`config.mk`:
```
export PLATFORM = ihp-sg13g2
export DESIGN_NAME = tick_bcd_counter
export DESIGN_NICKNAME = d
export VERILOG_FILES = /design/src/rtl/bcd_defs.sv /design/src/rtl/bcd_digit.sv /design/src/rtl/tick_bcd_counter.sv
export SDC_FILE = /design/constraint.sdc
export NUM_CORES = 1
export LEC_CHECK = 0
export BUFFER_PORTS_ARGS = -buffer_cell sg13g2_buf_2
export CAP_MARGIN = 0
export CORE_MARGIN = 22
export CORE_UTILIZATION = 42
export CTS_CLUSTER_DIAMETER = 60
export DETAILED_ROUTE_END_ITERATION = 10
export GPL_TIMING_DRIVEN = 0
export PLACE_DENSITY = 0.65
export SYNTH_ARGS = -nofsm -noshare
export SYNTH_HDL_FRONTEND = slang
export SYNTH_SLANG_ARGS = --single-unit
export TNS_END_PERCENT = 1
```
`constraint.sdc`:
```
create_clock -name CLK -period 1.34 [get_ports CLK]
set_input_delay 0.268 -clock CLK [delete_from_list [all_inputs] [get_ports CLK]]
set_output_delay 0.268 -clock CLK [all_outputs]
set_load 0.02 [all_outputs]
```
`src/rtl/bcd_defs.sv`:
```
// Shared BCD digit limit and active-low {g..a} seven-segment patterns for the tick counter.
package bcd_defs;

    localparam logic [3:0] BCD_MAX = 4'd9;

    localparam logic [6:0] SEG_0 = 7'b1000000;
    localparam logic [6:0] SEG_1 = 7'b1111001;
    localparam logic [6:0] SEG_2 = 7'b0100100;
    localparam logic [6:0] SEG_3 = 7'b0110000;
    localparam logic [6:0] SEG_4 = 7'b0011001;
    localparam logic [6:0] SEG_5 = 7'b0010010;
    localparam logic [6:0] SEG_6 = 7'b0000010;
    localparam logic [6:0] SEG_7 = 7'b1111000;
    localparam logic [6:0] SEG_8 = 7'b0000000;
    localparam logic [6:0] SEG_9 = 7'b0010000;

    function automatic logic [6:0] seg_of(input logic [3:0] d);
        case (d)
            4'd0:    return SEG_0;
            4'd1:    return SEG_1;
            4'd2:    return SEG_2;
            4'd3:    return SEG_3;
            4'd4:    return SEG_4;
            4'd5:    return SEG_5;
            4'd6:    return SEG_6;
            4'd7:    return SEG_7;
            4'd8:    return SEG_8;
            default: return SEG_9;
        endcase
    endfunction

endpackage

```
`src/rtl/bcd_digit.sv`:
```
// One BCD digit with inc/dec/load/clear; wrap flags a step that rolls over wrap_at/0.
// With SEG_DECODE_EN defined, also drives a registered active-low segment pattern.
module bcd_digit (
    input  logic       CLK,
    input  logic       rst_n,
    input  logic       inc,
    input  logic       dec,
    input  logic       ld,
    input  logic       clr,
    input  logic [3:0] ld_val,
    input  logic [3:0] wrap_at,
`ifdef SEG_DECODE_EN
    output logic [6:0] seg,
`endif
    output logic [3:0] digit,
    output logic       wrap
);
`ifdef SEG_DECODE_EN
    import bcd_defs::*;
`endif

    logic [3:0] digit_nxt;

    assign wrap = (inc && digit == wrap_at) || (dec && digit == 4'd0);

    always_comb begin
        digit_nxt = digit;
        if (clr)
            digit_nxt = 4'd0;
        else if (ld)
            digit_nxt = ld_val;
        else if (inc)
            digit_nxt = wrap ? 4'd0 : digit + 4'd1;
        else if (dec)
            digit_nxt = wrap ? wrap_at : digit - 4'd1;
    end

    always_ff @(posedge CLK or negedge rst_n) begin
        if (!rst_n) begin
            digit <= 4'd0;
`ifdef SEG_DECODE_EN
            seg   <= SEG_0;
`endif
        end else begin
            digit <= digit_nxt;
`ifdef SEG_DECODE_EN
            seg   <= seg_of(digit_nxt);
`endif
        end
    end

endmodule

```
`src/rtl/tick_bcd_counter.sv`:
```
// Two-digit BCD up/down counter stepped by rising edges of tick_in, sampled in the CLK domain.
// Optional SEG_DECODE_EN adds registered active-low seven-segment outputs per digit.
module tick_bcd_counter #(
    parameter int MAX_TENS = 9,
    parameter int MAX_ONES = 9
) (
    input  logic       CLK,
    input  logic       rst_n,
    input  logic       tick_in,
    input  logic       en,
    input  logic       up_dn,
    input  logic       clear,
    input  logic       load,
    input  logic [7:0] load_val,
`ifdef SEG_DECODE_EN
    output logic [6:0] seg_tens,
    output logic [6:0] seg_ones,
`endif
    output logic [7:0] count,
    output logic       carry
);
    import bcd_defs::*;

    localparam logic [3:0] MT = 4'(MAX_TENS);
    localparam logic [3:0] MO = 4'(MAX_ONES);

    function automatic logic [7:0] clamp_load(input logic [7:0] v);
        logic [3:0] t;
        logic [3:0] o;
        t = (v[7:4] > BCD_MAX) ? BCD_MAX : v[7:4];
        o = (v[3:0] > BCD_MAX) ? BCD_MAX : v[3:0];
        if ({t, o} > {MT, MO})
            return {MT, MO};
        return {t, o};
    endfunction

    logic       s1, s2, s3;
    logic       step, adv;
    logic       ones_inc, ones_dec, ones_wrap;
    logic       tens_inc, tens_dec, tens_wrap;
    logic [3:0] ones, tens;
    logic [3:0] ones_wrap_at;
    logic [7:0] ld_clamped;

    // tick_in is asynchronous: two flops to synchronise, a third for the edge detect
    always_ff @(posedge CLK or negedge rst_n) begin
        if (!rst_n) begin
            s1 <= 1'b0;
            s2 <= 1'b0;
            s3 <= 1'b0;
        end else begin
            s1 <= tick_in;
            s2 <= s1;
            s3 <= s2;
        end
    end

    assign step       = s2 & ~s3;
    assign adv        = step & en & ~clear & ~load;
    assign ones_inc   = adv & up_dn;
    assign ones_dec   = adv & ~up_dn;
    assign tens_inc   = ones_inc & ones_wrap;
    assign tens_dec   = ones_dec & ones_wrap;
    assign ld_clamped = clamp_load(load_val);

    // Ones rolls at MAX_ONES only in the top decade; a down wrap from 00 reloads MAX_ONES
    always_comb begin
        ones_wrap_at = BCD_MAX;
        if (up_dn && tens == MT)
            ones_wrap_at = MO;
        else if (!up_dn && tens == 4'd0)
            ones_wrap_at = MO;
    end

    bcd_digit u_ones (
        .CLK     (CLK),
        .rst_n   (rst_n),
        .inc     (ones_inc),
        .dec     (ones_dec),
        .ld      (load),
        .clr     (clear),
        .ld_val  (ld_clamped[3:0]),
        .wrap_at (ones_wrap_at),
`ifdef SEG_DECODE_EN
        .seg     (seg_ones),
`endif
        .digit   (ones),
        .wrap    (ones_wrap)
    );

    bcd_digit u_tens (
        .CLK     (CLK),
        .rst_n   (rst_n),
        .inc     (tens_inc),
        .dec     (tens_dec),
        .ld      (load),
        .clr     (clear),
        .ld_val  (ld_clamped[7:4]),
        .wrap_at (MT),
`ifdef SEG_DECODE_EN
        .seg     (seg_tens),
`endif
        .digit   (tens),
        .wrap    (tens_wrap)
    );

    assign count = {tens, ones};

    // tens only steps when ones wraps, so a tens wrap is a full-counter wrap
    always_ff @(posedge CLK or negedge rst_n) begin
        if (!rst_n)
            carry <= 1'b0;
        else
            carry <= tens_wrap;
    end

endmodule
```
`ihp-sg13g2_excerpts/config.mk`:
```
# Excerpt of ihp-sg13g2/config.mk
# A value set with ?= is a default, which the design's own settings replace.
export DONT_USE_CELLS += \
sg13g2_lgcp_1 \
sg13g2_sighold \
sg13g2_slgcp_1 \
sg13g2_dfrbp_2
export CORE_MARGIN ?= 17.5
export PLACE_DENSITY ?= 0.65
export MIN_ROUTING_LAYER    ?= Metal2
export MAX_ROUTING_LAYER    ?= Metal5
```
`ihp-sg13g2_excerpts/tech.lef`:
```
# Excerpt of ihp-sg13g2/lef/sg13g2_tech.lef
LAYER Metal2
  TYPE ROUTING ;
  DIRECTION VERTICAL ;
  PITCH 0.48 ;
  WIDTH 0.20 ;
END Metal2
LAYER Metal3
  TYPE ROUTING ;
  DIRECTION HORIZONTAL ;
  PITCH 0.42 ;
  WIDTH 0.20 ;
END Metal3
LAYER Metal4
  TYPE ROUTING ;
  DIRECTION VERTICAL ;
  PITCH 0.48 ;
  WIDTH 0.20 ;
END Metal4
LAYER Metal5
  TYPE ROUTING ;
  DIRECTION HORIZONTAL ;
  PITCH 0.42 ;
  WIDTH 0.20 ;
END Metal5
# Excerpt of ihp-sg13g2/lef/sg13g2_stdcell.lef
SITE CoreSite
  CLASS CORE ;
  SIZE 0.48 BY 3.78 ;
END CoreSite
```
`ihp-sg13g2_excerpts/setRC.tcl`:
```
# Excerpt of ihp-sg13g2/setRC.tcl
# Resistance in kohm and capacitance in pF, per um of wire. Final timing uses extracted values instead.
set_layer_rc -layer Metal2 -resistance 2.53519E-03 -capacitance 1.69121E-04
set_layer_rc -layer Metal3 -resistance 1.54329E-03 -capacitance 1.82832E-04
set_layer_rc -layer Metal4 -resistance 6.31424E-04 -capacitance 1.66454E-04
set_layer_rc -layer Metal5 -resistance 6.84051E-04 -capacitance 8.57431E-05
set_wire_rc -signal -resistance 2.07259E-03 -capacitance 1.73072E-04
set_wire_rc -clock -resistance 2.48603E-03 -capacitance 1.44812E-04
```
`ihp-sg13g2_excerpts/cells.lib`:
```
/* Excerpt of the cell library that the flow read, with its values unchanged. It holds, for a
   selection of cell families, the type with the most total area after synthesis of the first run.
   It also covers part of the worst setup path after synthesis of the first run. Some of that path's
   arcs have their delay table, in full. The other tables are samples, cut to their first index
   points. Other cells, attributes and tables are omitted. */
/* ihp-sg13g2/lib/sg13g2_stdcell_typ_1p20V_25C.lib */
library (sg13g2_stdcell_typ_1p20V_25C) {
  delay_model : table_lookup;
  capacitive_load_unit (1,pf);
  leakage_power_unit : "1pW";
  time_unit : "1ns";
  voltage_unit : "1V";
  nom_temperature : 25;
  nom_voltage : 1.2;
  operating_conditions (sg13g2_stdcell_typ_1p20V_25C) {
    process : 1;
    temperature : 25;
    voltage : 1.2;
  }
  lu_table_template (TIMING_DELAY_7x7ds1) {
    variable_1 : input_net_transition;
    variable_2 : total_output_net_capacitance;
  }
  power_lut_template (passive_POWER_7x1ds1) {
    variable_1 : input_transition_time;
  }
  cell (sg13g2_a22oi_1) {
    area : 10.8486;
    cell_leakage_power : 138.865;
    pin (Y) {
      direction : "output";
      function : "!((A1*A2)+(B1*B2))";
      max_capacitance : 0.3;
    }
    pin (A1) {
      direction : "input";
      capacitance : 0.00310361;
    }
    pin (A2) {
      direction : "input";
      capacitance : 0.00309569;
    }
    pin (B1) {
      direction : "input";
      capacitance : 0.00303787;
    }
    pin (B2) {
      direction : "input";
      capacitance : 0.00301539;
    }
  }
  cell (sg13g2_and3_1) {
    area : 12.7008;
    pin (X) {
      direction : "output";
      function : "(A*B*C)";
      max_capacitance : 0.3;
      timing () {
        related_pin : "B";
        timing_sense : positive_unate;
        timing_type : combinational;
        cell_rise (TIMING_DELAY_7x7ds1) {
          index_1 ("0.0186, 0.0966, 0.174, 0.3294, 0.6408, 1.263, 2.5074");
          index_2 ("0.001, 0.0234, 0.039, 0.0648, 0.108, 0.18, 0.3");
          values ( \
            "0.0991048, 0.174572, 0.218677, 0.290269, 0.409874, 0.608918, 0.940411", \
            "0.129781, 0.205969, 0.250111, 0.321909, 0.441341, 0.640349, 0.971786", \
            "0.152556, 0.230409, 0.27465, 0.346648, 0.466386, 0.665333, 0.997062", \
            "0.186527, 0.267492, 0.311633, 0.383739, 0.503387, 0.701837, 1.03332", \
            "0.234867, 0.322889, 0.367178, 0.438386, 0.558913, 0.758174, 1.09012", \
            "0.300565, 0.402416, 0.448567, 0.520572, 0.640538, 0.838875, 1.17102", \
            "0.391261, 0.51569, 0.567002, 0.641074, 0.761564, 0.960369, 1.2917" \
          );
        }
      }
    }
    pin (A) {
      direction : "input";
      capacitance : 0.00253572;
    }
    pin (B) {
      direction : "input";
      capacitance : 0.00251441;
    }
    pin (C) {
      direction : "input";
      capacitance : 0.00252248;
    }
  }
  cell (sg13g2_dfrbpq_1) {
    area : 48.9888;
    cell_leakage_power : 510.516;
    pin (Q) {
      direction : "output";
      function : "IQ";
      max_capacitance : 0.3;
    }
    pin (CLK) {
      direction : "input";
      capacitance : 0.00276968;
      internal_power () {
        rise_power (passive_POWER_7x1ds1) {
          index_1 ("0.0186, 0.0966");
          values ( \
            "0.0110468, 0.0106605" \
          );
        }
      }
    }
    pin (D) {
      direction : "input";
      capacitance : 0.00141962;
    }
    pin (RESET_B) {
      direction : "input";
      capacitance : 0.00508666;
    }
    ff (IQ,IQN) {
      clear : "RESET_B'";
      clocked_on : "CLK";
      next_state : "D";
    }
  }
  cell (sg13g2_nor3_1) {
    area : 9.072;
    cell_leakage_power : 95.0841;
    pin (Y) {
      direction : "output";
      function : "!(A+B+C)";
      max_capacitance : 0.3;
    }
    pin (A) {
      direction : "input";
      capacitance : 0.00301098;
    }
    pin (B) {
      direction : "input";
      capacitance : 0.00302226;
    }
    pin (C) {
      direction : "input";
      capacitance : 0.00289876;
    }
  }
  cell (sg13g2_nor4_2) {
    area : 21.7728;
    pin (Y) {
      direction : "output";
      function : "!(A+B+C+D)";
      max_capacitance : 0.6;
      timing () {
        related_pin : "A";
        timing_sense : negative_unate;
        timing_type : combinational;
        cell_fall (TIMING_DELAY_7x7ds1) {
          index_1 ("0.0186, 0.0966, 0.174, 0.3294, 0.6408, 1.263, 2.5074");
          index_2 ("0.001, 0.0468, 0.078, 0.1296, 0.216, 0.36, 0.6");
          values ( \
            "0.0276348, 0.0841821, 0.119933, 0.178039, 0.274586, 0.434261, 0.699505", \
            "0.0613894, 0.131976, 0.169461, 0.228085, 0.324354, 0.483883, 0.749397", \
            "0.0820734, 0.169756, 0.212459, 0.275245, 0.373392, 0.533083, 0.798394", \
            "0.110979, 0.227688, 0.280856, 0.355988, 0.464765, 0.630026, 0.895643", \
            "0.150344, 0.312697, 0.384723, 0.481755, 0.616349, 0.806637, 1.08903", \
            "0.200341, 0.432484, 0.533679, 0.667275, 0.848355, 1.08963, 1.42595", \
            "0.258762, 0.586112, 0.73446, 0.92792, 1.17827, 1.51201, 1.94959" \
          );
        }
      }
    }
    pin (A) {
      direction : "input";
      capacitance : 0.00575888;
    }
    pin (B) {
      direction : "input";
      capacitance : 0.00571716;
    }
    pin (C) {
      direction : "input";
      capacitance : 0.00567206;
    }
    pin (D) {
      direction : "input";
      capacitance : 0.00553397;
    }
  }
  cell (sg13g2_o21ai_1) {
    area : 9.072;
    cell_leakage_power : 126.64;
    pin (Y) {
      direction : "output";
      function : "!((A1+A2)*B1)";
      max_capacitance : 0.3;
      timing () {
        related_pin : "A1";
        timing_sense : negative_unate;
        timing_type : combinational;
        cell_rise (TIMING_DELAY_7x7ds1) {
          index_1 ("0.0186, 0.0966, 0.174, 0.3294, 0.6408, 1.263, 2.5074");
          index_2 ("0.001, 0.0234, 0.039, 0.0648, 0.108, 0.18, 0.3");
          values ( \
            "0.0668415, 0.223627, 0.330984, 0.508018, 0.804765, 1.29807, 2.12143", \
            "0.0953483, 0.256032, 0.363672, 0.540956, 0.837477, 1.33134, 2.15476", \
            "0.113884, 0.283765, 0.391799, 0.569293, 0.86581, 1.36012, 2.18272", \
            "0.14018, 0.334521, 0.447091, 0.626565, 0.923634, 1.41808, 2.24234", \
            "0.177062, 0.419033, 0.545726, 0.737104, 1.04045, 1.5361, 2.35958", \
            "0.230108, 0.545586, 0.69841, 0.92049, 1.25197, 1.76604, 2.59242", \
            "0.311662, 0.729801, 0.929623, 1.20332, 1.59581, 2.17108, 3.04503" \
          );
        }
      }
    }
    pin (A1) {
      direction : "input";
      capacitance : 0.00337155;
    }
    pin (A2) {
      direction : "input";
      capacitance : 0.0033406;
    }
    pin (B1) {
      direction : "input";
      capacitance : 0.00320963;
    }
  }
  cell (sg13g2_xnor2_1) {
    area : 14.5152;
    cell_leakage_power : 194.767;
    pin (Y) {
      direction : "output";
      function : "!(A^B)";
      max_capacitance : 0.3;
    }
    pin (A) {
      direction : "input";
      capacitance : 0.00562179;
    }
    pin (B) {
      direction : "input";
      capacitance : 0.00508831;
    }
  }
}
```
Cells and area after synthesis of the first run, for the excerpt's cell types

Instances and area:

| cell type                     | number | total area (um^2) |
|---|---|---|
| dfrbpq_1                      | 12     | 587.9 |
| o21ai_1                       | 17     | 154.2 |
| nor3_1                        | 9      | 81.6 |
| xnor2_1                       | 5      | 72.6 |
| a22oi_1                       | 6      | 65.1 |
| nor4_2                        | 2      | 43.5 |
| and3_1                        | 2      | 25.4 |
| types not in the excerpt (23) | 68     | 675.0 |
| all cells                     | 121    | 1705.3 |

Cell delays on the worst setup path before layout of the first run

OpenSTA, ideal clock, no wires.

Kind: flip-flop to flip-flop
Clock arrival at the launching flip-flop: 0.0000 ns

Arcs:

| cell type | arc    | edge in and out | input slew (ns) | fanout | load capacitance (pF) | arc delay (ns) | arrival at the output (ns) |
|---|---|---|---|---|---|---|---|
| dfrbpq_1  | CLK->Q | rise->fall      | 0.0000          | 2      | 0.0368                | 0.2297         | 0.2297 |
| buf_16    | A->X   | fall->fall      | 0.1184          | 10     | 0.0311                | 0.1126         | 0.3423 |
| or4_1     | A->X   | fall->fall      | 0.0255          | 1      | 0.0056                | 0.2067         | 0.5490 |
| nor4_2    | C->Y   | fall->rise      | 0.0505          | 9      | 0.0286                | 0.2674         | 0.8164 |
| and3_1    | B->X   | rise->rise      | 0.2974          | 1      | 0.0057                | 0.1964         | 1.0128 |
| nor4_2    | A->Y   | rise->fall      | 0.0484          | 1      | 0.0033                | 0.0436         | 1.0564 |
| o21ai_1   | A1->Y  | fall->rise      | 0.0388          | 1      | 0.0032                | 0.0895         | 1.1459 |
| a22oi_1   | B1->Y  | rise->fall      | 0.0697          | 1      | 0.0014                | 0.0581         | 1.2040 |

Data arrival time: 1.2040 ns
Required time: 1.2149 ns
Setup slack: 0.0109 ns

==> results of run 1 <==
==> what timing repair did <==
action | 4_1_cts | 5_1_grt
endpoints found under the hold margin | 0 | 0
gates resized for setup | 8 | 11
setup endpoints to repair | 6 | 7
pin swaps | 7 | 10
setup buffers | 10 | 8
hold buffers | 0 | 0
==> routing by layer <==
metal | global-route usage, % | vias up | part of all wire (%)
Metal3 | 7.48 | 24 | 48
Metal2 | 11.4 | 486 | 50
Metal1 | - | 546 | -
Metal5 | 0 | - | 0
Metal4 | 0 | 0 | 2.8
==> per-stage QoR <==
stage	TNS (ps)	cells	util, %	area [um^2]	setup slack [ps]
4_1_cts	0	166	55.0	2110	20.0
6_report	0	172	56.6	2170	30.7
3_3_place_gp	-420	143	49.7	1910	-110
2_1_floorplan	0	121	-	1710	10.9
3_5_place_dp	-1030	153	51.6	1980	-216
5_1_grt	-94.8	172	56.6	2170	-43.5
==> placed cells by master (no fill, tap or decap), drive strengths merged <==
| cell type | synthesis | routed |
|---|---|---|
| and3 | 2 | 2 |
| nand4 | 1 | 1 |
| xor2 | 1 | 1 |
| a21oi | 7 | 7 |
| xnor2 | 5 | 5 |
| buf | 5 | 56 |
| a221oi | 2 | 2 |
| nand2b | 1 | 1 |
| mux2 | 1 | 1 |
| nor2b | 2 | 2 |
| and2 | 6 | 6 |
| inv | 8 | 8 |
| nor2 | 12 | 12 |
| dfrbpq | 12 | 12 |
| a22oi | 6 | 6 |
| nand3 | 4 | 4 |
| or3 | 1 | 1 |
| or2 | 1 | 1 |
| o21ai | 17 | 17 |
| nor3 | 9 | 9 |
| nand2 | 7 | 7 |
| nor4 | 3 | 3 |
| nand3b | 4 | 4 |
| a21o | 2 | 2 |
| or4 | 2 | 2 |
==> layout make-up <==
type,count,area (um^2),area share [%]
Multi-Input combinational cell,96,989,45.6
Sequential cell,12,591,27.3
Buffer,3,30.8,1.42
Clock buffer,3,27.2,1.26
Timing Repair Buffer,50,484,22.3
Inverter,8,45.4,2.09
==> power by group through the flow <==
stage | Sequential (mW) | Clock, mW | Combinational [mW]
finish | 0.524 | 0.108 | 0.216
global placement | 0.535 | 0 | 0.182
floorplan | 0.543 | 0 | 0.114
global route | 0.526 | 0.124 | 0.234
detailed placement | 0.529 | 0 | 0.201
CTS | 0.523 | 0.112 | 0.209
==> worst max-delay path by stage <==
stage,startpoint,depth (start not counted),slack (ps),endpoint
finish,u_ones.digit[1],8,30,u_tens.digit[2]
global route,u_ones.digit[1],8,-40,u_tens.digit[2]
CTS,u_ones.digit[2],9,20,u_tens.digit[2]
detailed placement,u_ones.digit[1],9,-220,u_tens.digit[2]
global placement,load,7,-110,u_tens.digit[2]
floorplan,u_ones.digit[1],7,10,u_tens.digit[2]
==> cell families after synthesis <==
group,share of synthesized area [%]
xor+xnor,5.11
buf+inv,8.30
flops,34.5
simple gates,31.3
compound gates,19.8
mux,1.06
==> sequential cells by signal, indices dropped and copies added (netlist names) <==
| signal | flops |
|---|---|
| s1 | 1 |
| u_tens.digit | 4 |
| u_ones.digit | 4 |
| carry | 1 |
| s3 | 1 |
| s2 | 1 |
==> impl_metrics.csv, run 1 <==
group,metric,value,unit
run_status,run_status,"finished clean",
critical_path,worst_path_largest_cell_delay,210,ps
critical_path,endpoint_kind,"register",
pwr,seqPwrFrac,61.8,%
clocking,clock-sinks,12,
critical_path,r2r_cells,8,
clocking,htree_levels,1,
clocking,cts_tree,"done",
detailed_routing,drt_first_pass_iters,4,
critical_path,regToRegStartpoint,"u_ones.digit[1]",
pwr,clkPwrFrac,12.8,%
logic_synthesis,yosys.cell_types.count,30,
critical_path,required,1370,ps
critical_path,r2r-end,"u_tens.digit[2]",
global_routing,antenna_found_initial,0,
detailed_routing,antenna_left,0,
clocking,clock_path_buffers,2,
placement,place.detailed.hpwl,2920,um
critical_path,crit_type,"reg2reg",
logic_synthesis,synth_top_area_share,34.5,%
logic_synthesis,yosys_warnings,1,
timing,max_freq,764,MHz
logic_synthesis,yosys_most_used_dff,"dfrbpq_1",
detailed_routing,wl_metal2,1920,um
hold_path,min_path_type,"in2reg",
timing,report.final.slew_viol_count,0,
pwr,power,0.849,mW
cells_and_area,layout-drive-gt1-share,25.6,%
cells_and_area,final_nets,189,
detailed_routing,drc,0,
timing,hold_viol_final,0,
hold_path,holdPathEnd,"s1",
timing,clock_skew,0.815,ps
detailed_routing,dr_wl_metal3,1840,um
timing,fin_crit_sh,97.7,%
pwr,power_switching,0.194,mW
critical_path,arrival,1340,ps
pwr,internal_power,0.655,mW
clocking,clk_latency,160,ps
detailed_routing,first_iter_violations,39,
detailed_routing,drt-wirelength-per-cell,22.5,um
detailed_routing,viasPerCell,6.14,
timing,fin_crit,1310,ps
critical_path,cpLargestDelayFamily,"simple AND/OR/NAND/NOR gates",
critical_path,crit_chain,"buf_8 -> or4_1 -> nor4_2 -> buf_2 -> nor3_2 -> nor4_2 -> o21ai_1 -> a22oi_1",
global_routing,grt_max_degree,9,
pwr,power.density,391,mW/mm^2
hold_path,hp-start,"tick_in",
logic_synthesis,synth_area_leader_cell,"dfrbpq_1",
placement,place.port_buffers,22,
logic_synthesis,synth_nets,136,
logic_synthesis,avgSynthCellArea,14.1,um^2
floorplanning,start_util,44.5,%
critical_path,r2r_setup_slack,30,ps
pwr,p_comb_share,25.4,%
timing,fanout_violations,0,
clocking,cts-root-buf,"buf_2",
cells_and_area,area_delta_synth_final,27.1,%
critical_path,cpMostUsedCell,"nor4_2",
floorplanning,die_w,108,um
cells_and_area,n_antenna_cell,0,
logic_synthesis,yosysMostFrequentCell,"o21ai_1",
floorplanning,design.portCount,24,
pwr,leakage,113,nW
floorplanning,n_tap_cell,0,
floorplanning,num_rows,16,
clocking,path_clk_slew,60,ps
timing,whs,186,ps
global_routing,grt_first_pass_wirelength,6040,um
detailed_routing,metal4_length,110,um
cells_and_area,nFillCells,230,
critical_path,worst-path-max-fanout,7,
pwr,ir_drop,1.08,mV
detailed_routing,vias,1056,
global_routing,grt_overflow,0,
logic_synthesis,netlist_instances,121,
detailed_routing,drt-total-wl,3870,um
global_routing,grt_pass1_vias,1074,
floorplanning,die_y,108,um
timing,rsz0062_at_grt,"yes",
critical_path,slowest_stage,"dfrbpq_2",
timing,relSlewSlack,91.6,%
floorplanning,design.die.area,0.0116,mm^2
global_routing,grtUsageTotal,4.60,%
pwr,p_sw_share,22.8,%
hold_path,hold-path-cell-count,1,
critical_path,cp.buffers_inverters,2,
logic_synthesis,seq_area_frac_synth,34.5,%
critical_path,startpoint_type,"register",
timing,tightestPinTransition,210,ps
logic_synthesis,ys_ff_latch,12,
flow_run,max-cap-violations,0,
logic_synthesis,synth_commonest_cells,"o21ai_1 (17), dfrbpq_1 (12), nor2_1 (11)",
logic_synthesis,synthTopCellsByArea,"dfrbpq_1 (34%), o21ai_1 (9.0%), nor3_1 (4.8%), nor2_1 (4.7%), xnor2_1 (4.3%)",
floorplanning,core_area,0.00383,mm^2
timing,finalSetupViolations,0,
clocking,cts_buffers,3,
logic_synthesis,syn_area,0.00171,mm^2
placement,place_congestion,0.509,
Power figures use the tool's default switching activity.
==> run 2, diff against run 1 <==
- ABC_AREA: default -> 1
- CORE_AREA: default -> 22 22 85 88
- CORE_MARGIN: 22 -> default
- CORE_UTILIZATION: 42 -> default
- DIE_AREA: default -> 0 0 107 110
- PLACE_DENSITY: 0.65 -> 0.64
==> run 2 against run 1 <==
Via count shrank 16%. Non-clock buffer count shrank 28. Largest cell class unchanged. Cell area shrank 15%. Clock-buffer cell count is the same.
==> impl_metrics.csv, run 2 <==
group,metric,value,unit
run_status,run_status,"finished clean",
timing,max_freq,835,MHz
pwr,ir_drop,3.15,mV
pwr,leakage,143,nW
clocking,cts_tree,"done",
logic_synthesis,synth_area_leader_cell,"dfrbpq_1",
floorplanning,start_util,39.4,%
clocking,cts_buffers,3,
global_routing,grt_util_metal2,10.1,%
timing,relSlewSlack,87.8,%
global_routing,antenna_found_initial,0,
pwr,power,0.852,mW
global_routing,metal3_usage,5.96,%
logic_synthesis,netlist_instances,128,
clocking,path_clk_slew,70,ps
timing,whs,184,ps
logic_synthesis,yosysMostFrequentCell,"nand2_1",
detailed_routing,drc,0,
placement,place.port_buffers,22,
logic_synthesis,synthTopCellsByArea,"dfrbpq_1 (37%), nand2_1 (9.6%), nor2_1 (8.2%), inv_1 (6.2%), a21oi_1 (4.6%)",
floorplanning,num_rows,17,
floorplanning,core_area,0.00404,mm^2
timing,hold_viol_final,0,
cells_and_area,area_delta_synth_final,15.1,%
pwr,power.density,464,mW/mm^2
timing,report.final.slew_viol_count,0,
logic_synthesis,yosys_warnings,1,
logic_synthesis,synth_top_area_share,36.9,%
global_routing,grtUsageTotal,3.91,%
clocking,holdBufCountCts,0,
logic_synthesis,synth_commonest_cells,"nand2_1 (21), inv_1 (18), nor2_1 (18)",
timing,tightestPinTransition,305,ps
clocking,cts_resized,0,
floorplanning,design.die.area,0.0118,mm^2
timing,clock_skew,2.47,ps
global_routing,grt_overflow,0,
detailed_routing,viasPerCell,5.72,
cells_and_area,final_nets,172,
clocking,clock_path_buffers,2,
critical_path,endpoint_kind,"register",
clocking,post-cts-setup-buffers,0,
cells_and_area,layout_common_cells,"buf_2 (25), nand2_1 (21), nor2_1 (18), inv_1 (18), dfrbpq_1 (12)",
floorplanning,die_y,110,um
global_routing,top_usage_layer,"Metal2",
critical_path,startpoint_type,"register",
timing,fanout_violations,0,
logic_synthesis,yosys_most_used_dff,"dfrbpq_1",
critical_path,arrival,1260,ps
floorplanning,die_w,107,um
detailed_routing,vias,887,
logic_synthesis,seq_area_frac_synth,36.9,%
clocking,cts-root-buf,"buf_2",
detailed_routing,drt_first_pass_iters,4,
floorplanning,n_tap_cell,0,
logic_synthesis,syn_area,0.00159,mm^2
detailed_routing,drt-total-wl,3150,um
clocking,clock-sinks,12,
global_routing,grt.metal4_usage,0,%
critical_path,required,1400,ps
critical_path,cp-startpoint,"u_ones.digit[0]",
timing,fin_tns_setup,0,ps
clocking,htree_levels,1,
global_routing,grt_max_degree,9,
flow_run,max-cap-violations,0,
logic_synthesis,avgSynthCellArea,12.4,um^2
hold_path,min_path_type,"in2reg",
clocking,clk_latency,160,ps
placement,place.detailed.hpwl,2650,um
cells_and_area,reg_top3,"u_ones.digit x4, u_tens.digit x4",
timing,fin_crit_sh,89.4,%
detailed_routing,first_iter_violations,81,
critical_path,worst-path-max-fanout,7,
global_routing,grt_pass1_vias,865,
placement,place_congestion,0.515,
timing,fin_crit,1200,ps
logic_synthesis,ys_ff_latch,12,
global_routing,grt_first_pass_wirelength,4990,um
hold_path,hp-start,"tick_in",
cells_and_area,layout-drive-gt1-share,21.9,%
cells_and_area,final_util,45.4,%
critical_path,regToRegStartpoint,"u_ones.digit[0]",
timing,rsz0062_at_grt,"no",
critical_path,crit_type,"reg2reg",
logic_synthesis,yosys.cell_types.count,23,
detailed_routing,drt-wirelength-per-cell,20.3,um
timing,finalSetupViolations,0,
floorplanning,design.portCount,24,
cells_and_area,final_common_cell,"buf_2",
logic_synthesis,synth_nets,143,
cells_and_area,n_antenna_cell,0,
detailed_routing,antenna_left,0,
-- run 2: final timing paths --
check | slack [ps] | cells after the start | end
worst max-delay path | 140 | 7 | u_tens.digit[1]
worst min-delay path | 180 | 1 | s1
worst max register to register | 140 | 7 | u_tens.digit[1]
worst min register to register | 210 | 0 | s2
max in group asynchronous | 800 | 2 | s3
min in group asynchronous | 420 | 2 | u_ones.digit[3]
-- run 2: cells by family (layout without fill, tap and decap cells) --
kind of cell	count (synthesis)	count (layout)	share of synthesized area, %
compound gates	20	20	11.8
xor+xnor	5	5	4.56
buf+inv	20	47	8.32
flops	12	12	36.9
mux	1	1	1.14
simple gates	70	70	37.2
-- run 2: where the power goes --
group          total [mW]  switching [mW]  internal [mW]
logic               0.198           0.116         0.0824
clock network       0.114          0.0691         0.0448
registers           0.540          0.0220          0.518
-- run 2: cell type report --
cell class | count | area, um^2
Buffer | 1 | 23.6
Fill cell | 267 | 2210
Timing Repair Buffer | 24 | 214
Multi-Input combinational cell | 96 | 873
Inverter | 19 | 109
Clock buffer | 3 | 27.2
Sequential cell | 12 | 588
-- run 2: critical path, stage by stage, from the launching register on --
cell and delay [ps]:
dfrbpq_1 230, nor2_1 170, nand4_1 190, nor2_2 170
nor2_2 130, nor2_2 60, nor2b_1 100, nor2b_1 40
-- run 2: routing by layer --
metal / routed length [um] / share of wire (%) / vias to the layer above
Metal5: 0 / 0 / -
Metal4: 98 / 3.1 / 0
Metal3: 1400 / 44 / 16
Metal2: 1650 / 52 / 391
Metal1: - / - / 480
-- run 2: per-stage QoR --
step                instance area [um^2]  cells  worst slack (ps)
global route                        1830    155              14.7
global placement                    1790    150              5.56
detailed placement                  1810    152             -15.5
finish                              1830    155               142
CTS                                 1830    155               150
floorplan                           1590    128               205
==> run 3, diff against run 2 <==
- CORE_AREA: 22 22 85 88 -> default
- CORE_MARGIN: default -> 22
- CORE_UTILIZATION: default -> 42
- DIE_AREA: 0 0 107 110 -> default
- SYNTH_HIERARCHICAL: default -> 1
==> run 3 against run 2 <==
Synthesized cell count increased by 23%. Clock-buffer cell count unchanged. The run now ends with setup timing unresolved. Register-to-register slack got worse by 460 ps. Die area increased by 5.5%. Sequential power about the same. Highest routed layer unchanged. First-iteration DRC count decreased by 53%. Area after synthesis increased by 20%. Sequential share of layout area decreased by 7.9 points. Largest cell class unchanged. Maximum frequency decreased by 28%. Final cell count increased by 41%. Via count increased by 29%. Wire length increased by 28%.
==> impl_metrics.csv, run 3 <==
group,metric,value,unit
floorplanning,design.die.area,0.0124,mm^2
global_routing,grt_max_degree,9,
floorplanning,design.portCount,24,
global_routing,grt_util_metal2,10.7,%
global_routing,grt_first_pass_wirelength,6520,um
detailed_routing,viasPerCell,5.21,
logic_synthesis,syn_area,0.00191,mm^2
timing,fanout_violations,0,
global_routing,grt_overflow,0,
logic_synthesis,synthTopCellsByArea,"dfrbpq_1 (31%), nand2_1 (11%), o21ai_1 (9.5%), nand3_1 (8.5%), inv_1 (4.8%)",
cells_and_area,layoutNonFillerInstCount,219,
run_status,violations,"setup timing",
critical_path,crit_chain,"nor2b_2 -> buf_1 -> nand3_1 -> inv_1 -> nand2b_2 -> nand2_2 -> nor2b_2 -> nand3_1 -> nor2b_1 -> nand2_2 -> nand2_2 -> buf_2 -> o21ai_1 -> a21oi_1 -> o21ai_1",
logic_synthesis,seq_area_frac_synth,30.8,%
placement,place.detailed.hpwl,3200,um
floorplanning,die_y,111,um
clocking,clk_latency,160,ps
timing,fin_crit_sh,124,%
logic_synthesis,synth_commonest_cells,"nand2_1 (28), o21ai_1 (20), nand3_1 (18)",
timing,tightestPinTransition,230,ps
hold_path,min_path_type,"in2reg",
timing,max_freq,603,MHz
pwr,ir_drop,3.79,mV
floorplanning,start_util,44.2,%
timing,report.final.slew_viol_count,0,
floorplanning,n_tap_cell,0,
cells_and_area,final_util,56.3,%
timing,whs,193,ps
clocking,clock-sinks,12,
pwr,power.density,360,mW/mm^2
timing,finalSetupViolations,5,
flow_run,max-cap-violations,0,
detailed_routing,drt_first_pass_iters,4,
detailed_routing,drt-total-wl,4040,um
timing,hold_viol_final,0,
detailed_routing,drt-wirelength-per-cell,18.4,um
clocking,path_clk_slew,60,ps
pwr,p_comb_share,25.7,%
global_routing,metal3_usage,7.96,%
critical_path,regToRegStartpoint,"s2",
logic_synthesis,yosysMostFrequentCell,"nand2_1",
critical_path,cpMostUsedCell,"nand2_2",
timing,relSlewSlack,90.8,%
critical_path,r2r_cells,15,
hold_path,holdPathEnd,"s1",
cells_and_area,final_common_cell,"buf_2",
pwr,p_sw_share,24.2,%
critical_path,worst_path_largest_cell_delay,200,ps
detailed_routing,first_iter_violations,38,
critical_path,r2r_setup_slack,-320,ps
cells_and_area,final_area,0.00243,mm^2
critical_path,crit_type,"reg2reg",
placement,pre_cts_ws,-856,ps
floorplanning,die_w,111,um
logic_synthesis,yosys.cell_types.count,24,
placement,post-place-cells,200,
cells_and_area,layout_common_cells,"buf_2 (27), nand2_1 (26), o21ai_1 (20)",
cells_and_area,layout-drive-gt1-share,23.7,%
placement,place_area,0.00227,mm^2
global_routing,grt_pass1_vias,1166,
critical_path,endpoint_kind,"register",
placement,place_congestion,0.534,
critical_path,startpoint_type,"register",
cells_and_area,reg_top3,"u_ones/digit x4, u_tens/digit x4",
clocking,clock_path_buffers,2,
clocking,cts_tree,"done",
pwr,seqPwrFrac,61.9,%
detailed_routing,drc,0,
logic_synthesis,synth_area_leader_cell,"dfrbpq_1",
logic_synthesis,yosys_most_used_dff,"dfrbpq_1",
run_status,run_status,"complete, but fails checks",
cells_and_area,n_antenna_cell,0,
logic_synthesis,yosys_warnings,5,
critical_path,r2r-end,"u_tens/digit[3]",
global_routing,top_usage_layer,"Metal2",
critical_path,slowest_stage,"dfrbpq_1",
critical_path,required,1390,ps
global_routing,grt.metal4_usage,0,%
logic_synthesis,synth_top_area_share,30.8,%
timing,clock_skew,2.70,ps
global_routing,grtUsageTotal,4.58,%
timing,fin_crit,1660,ps
timing,rsz0062_at_grt,"yes",
critical_path,worst-path-max-fanout,5,
hold_path,hp-start,"tick_in",
detailed_routing,vias,1140,
logic_synthesis,avgSynthCellArea,12.1,um^2
clocking,cts_buffers,3,
hold_path,hold-path-cell-count,1,
detailed_routing,antenna_left,0,
cells_and_area,area_delta_synth_final,27.3,%
pwr,clkPwrFrac,12.4,%
cells_and_area,nFillCells,269,
floorplanning,num_rows,17,
clocking,holdBufCountCts,0,
clocking,cts-root-buf,"buf_2",
pwr,power_switching,0.211,mW
cells_and_area,final_nets,236,
clocking,htree_levels,1,
timing,setup_ws,-318,ps
pwr,leakage,126,nW
logic_synthesis,ys_ff_latch,12,
logic_synthesis,netlist_instances,158,
global_routing,antenna_found_initial,0,
critical_path,arrival,1710,ps
floorplanning,core_area,0.00432,mm^2
placement,place.port_buffers,23,
pwr,internal_power,0.664,mW
run 3: layer usage:
layer / vias up / wire length (um)
Metal2: 492 / 2070
Metal3: 13 / 1940
Metal1: 635 / -
Metal4: 0 / 36
Metal5: - / 0
run 3: stage by stage:
stage	power, mW	setup TNS (ps)
global route	0.915	-2390
finish	0.875	-1310
CTS	0.880	-1330
global placement	0.761	-3670
detailed placement	0.770	-4830
floorplan	0.694	-1350
run 3: worst max path at each step:
stage / start / endpoint / slack, ps / depth (start not counted)
detailed placement: load / u_tens/digit[0] / -860 / 18
floorplan: clear / u_tens/digit[0] / -320 / 16
CTS: s2 / u_tens/digit[0] / -330 / 16
global placement: load / u_tens/digit[1] / -710 / 18
global route: s2 / u_tens/digit[3] / -490 / 16
finish: s2 / u_tens/digit[3] / -320 / 15
run 3: critical path, delay by kind of cell, from the launching register on:
kind	cells	cell delay, ps
flops	1	200
simple gates	9	890
compound gates	3	190
buf+inv	3	270
run 3: layout make-up:
cell class                 instances  area (um^2)  area share [%]
timing repair buffer              42          365            15.0
clock buffer                       3         27.2            1.12
tie                               18          131            5.37
sequential                        12          588            24.2
inverter                          20          120            4.93
multi-input combinational        124         1200            49.4
run 3: cell families (layout without fill, tap and decap cells):
group	Yosys count	count (layout)	synth area share, %
other cells	2	18	0.760
compound gates	28	28	13.5
simple gates	88	88	42.9
xor+xnor	8	8	6.08
buf+inv	20	65	5.98
flops	12	12	30.8
run 3: power by group through the flow:
stage               Sequential [mW]  Combinational (mW)  Clock, mW
finish                        0.542               0.225      0.108
CTS                           0.543               0.224      0.113
global placement              0.549               0.212          0
floorplan                     0.557               0.137          0
global route                  0.546               0.249      0.119
detailed placement            0.551               0.219          0
run 3: repair_timing:
| action | CTS | global route |
|---|---|---|
| pin swaps | 5 | 5 |
| gates resized for setup | 3 | 2 |
| endpoints found under the setup margin | 9 | 9 |
| setup buffers | 16 | 2 |
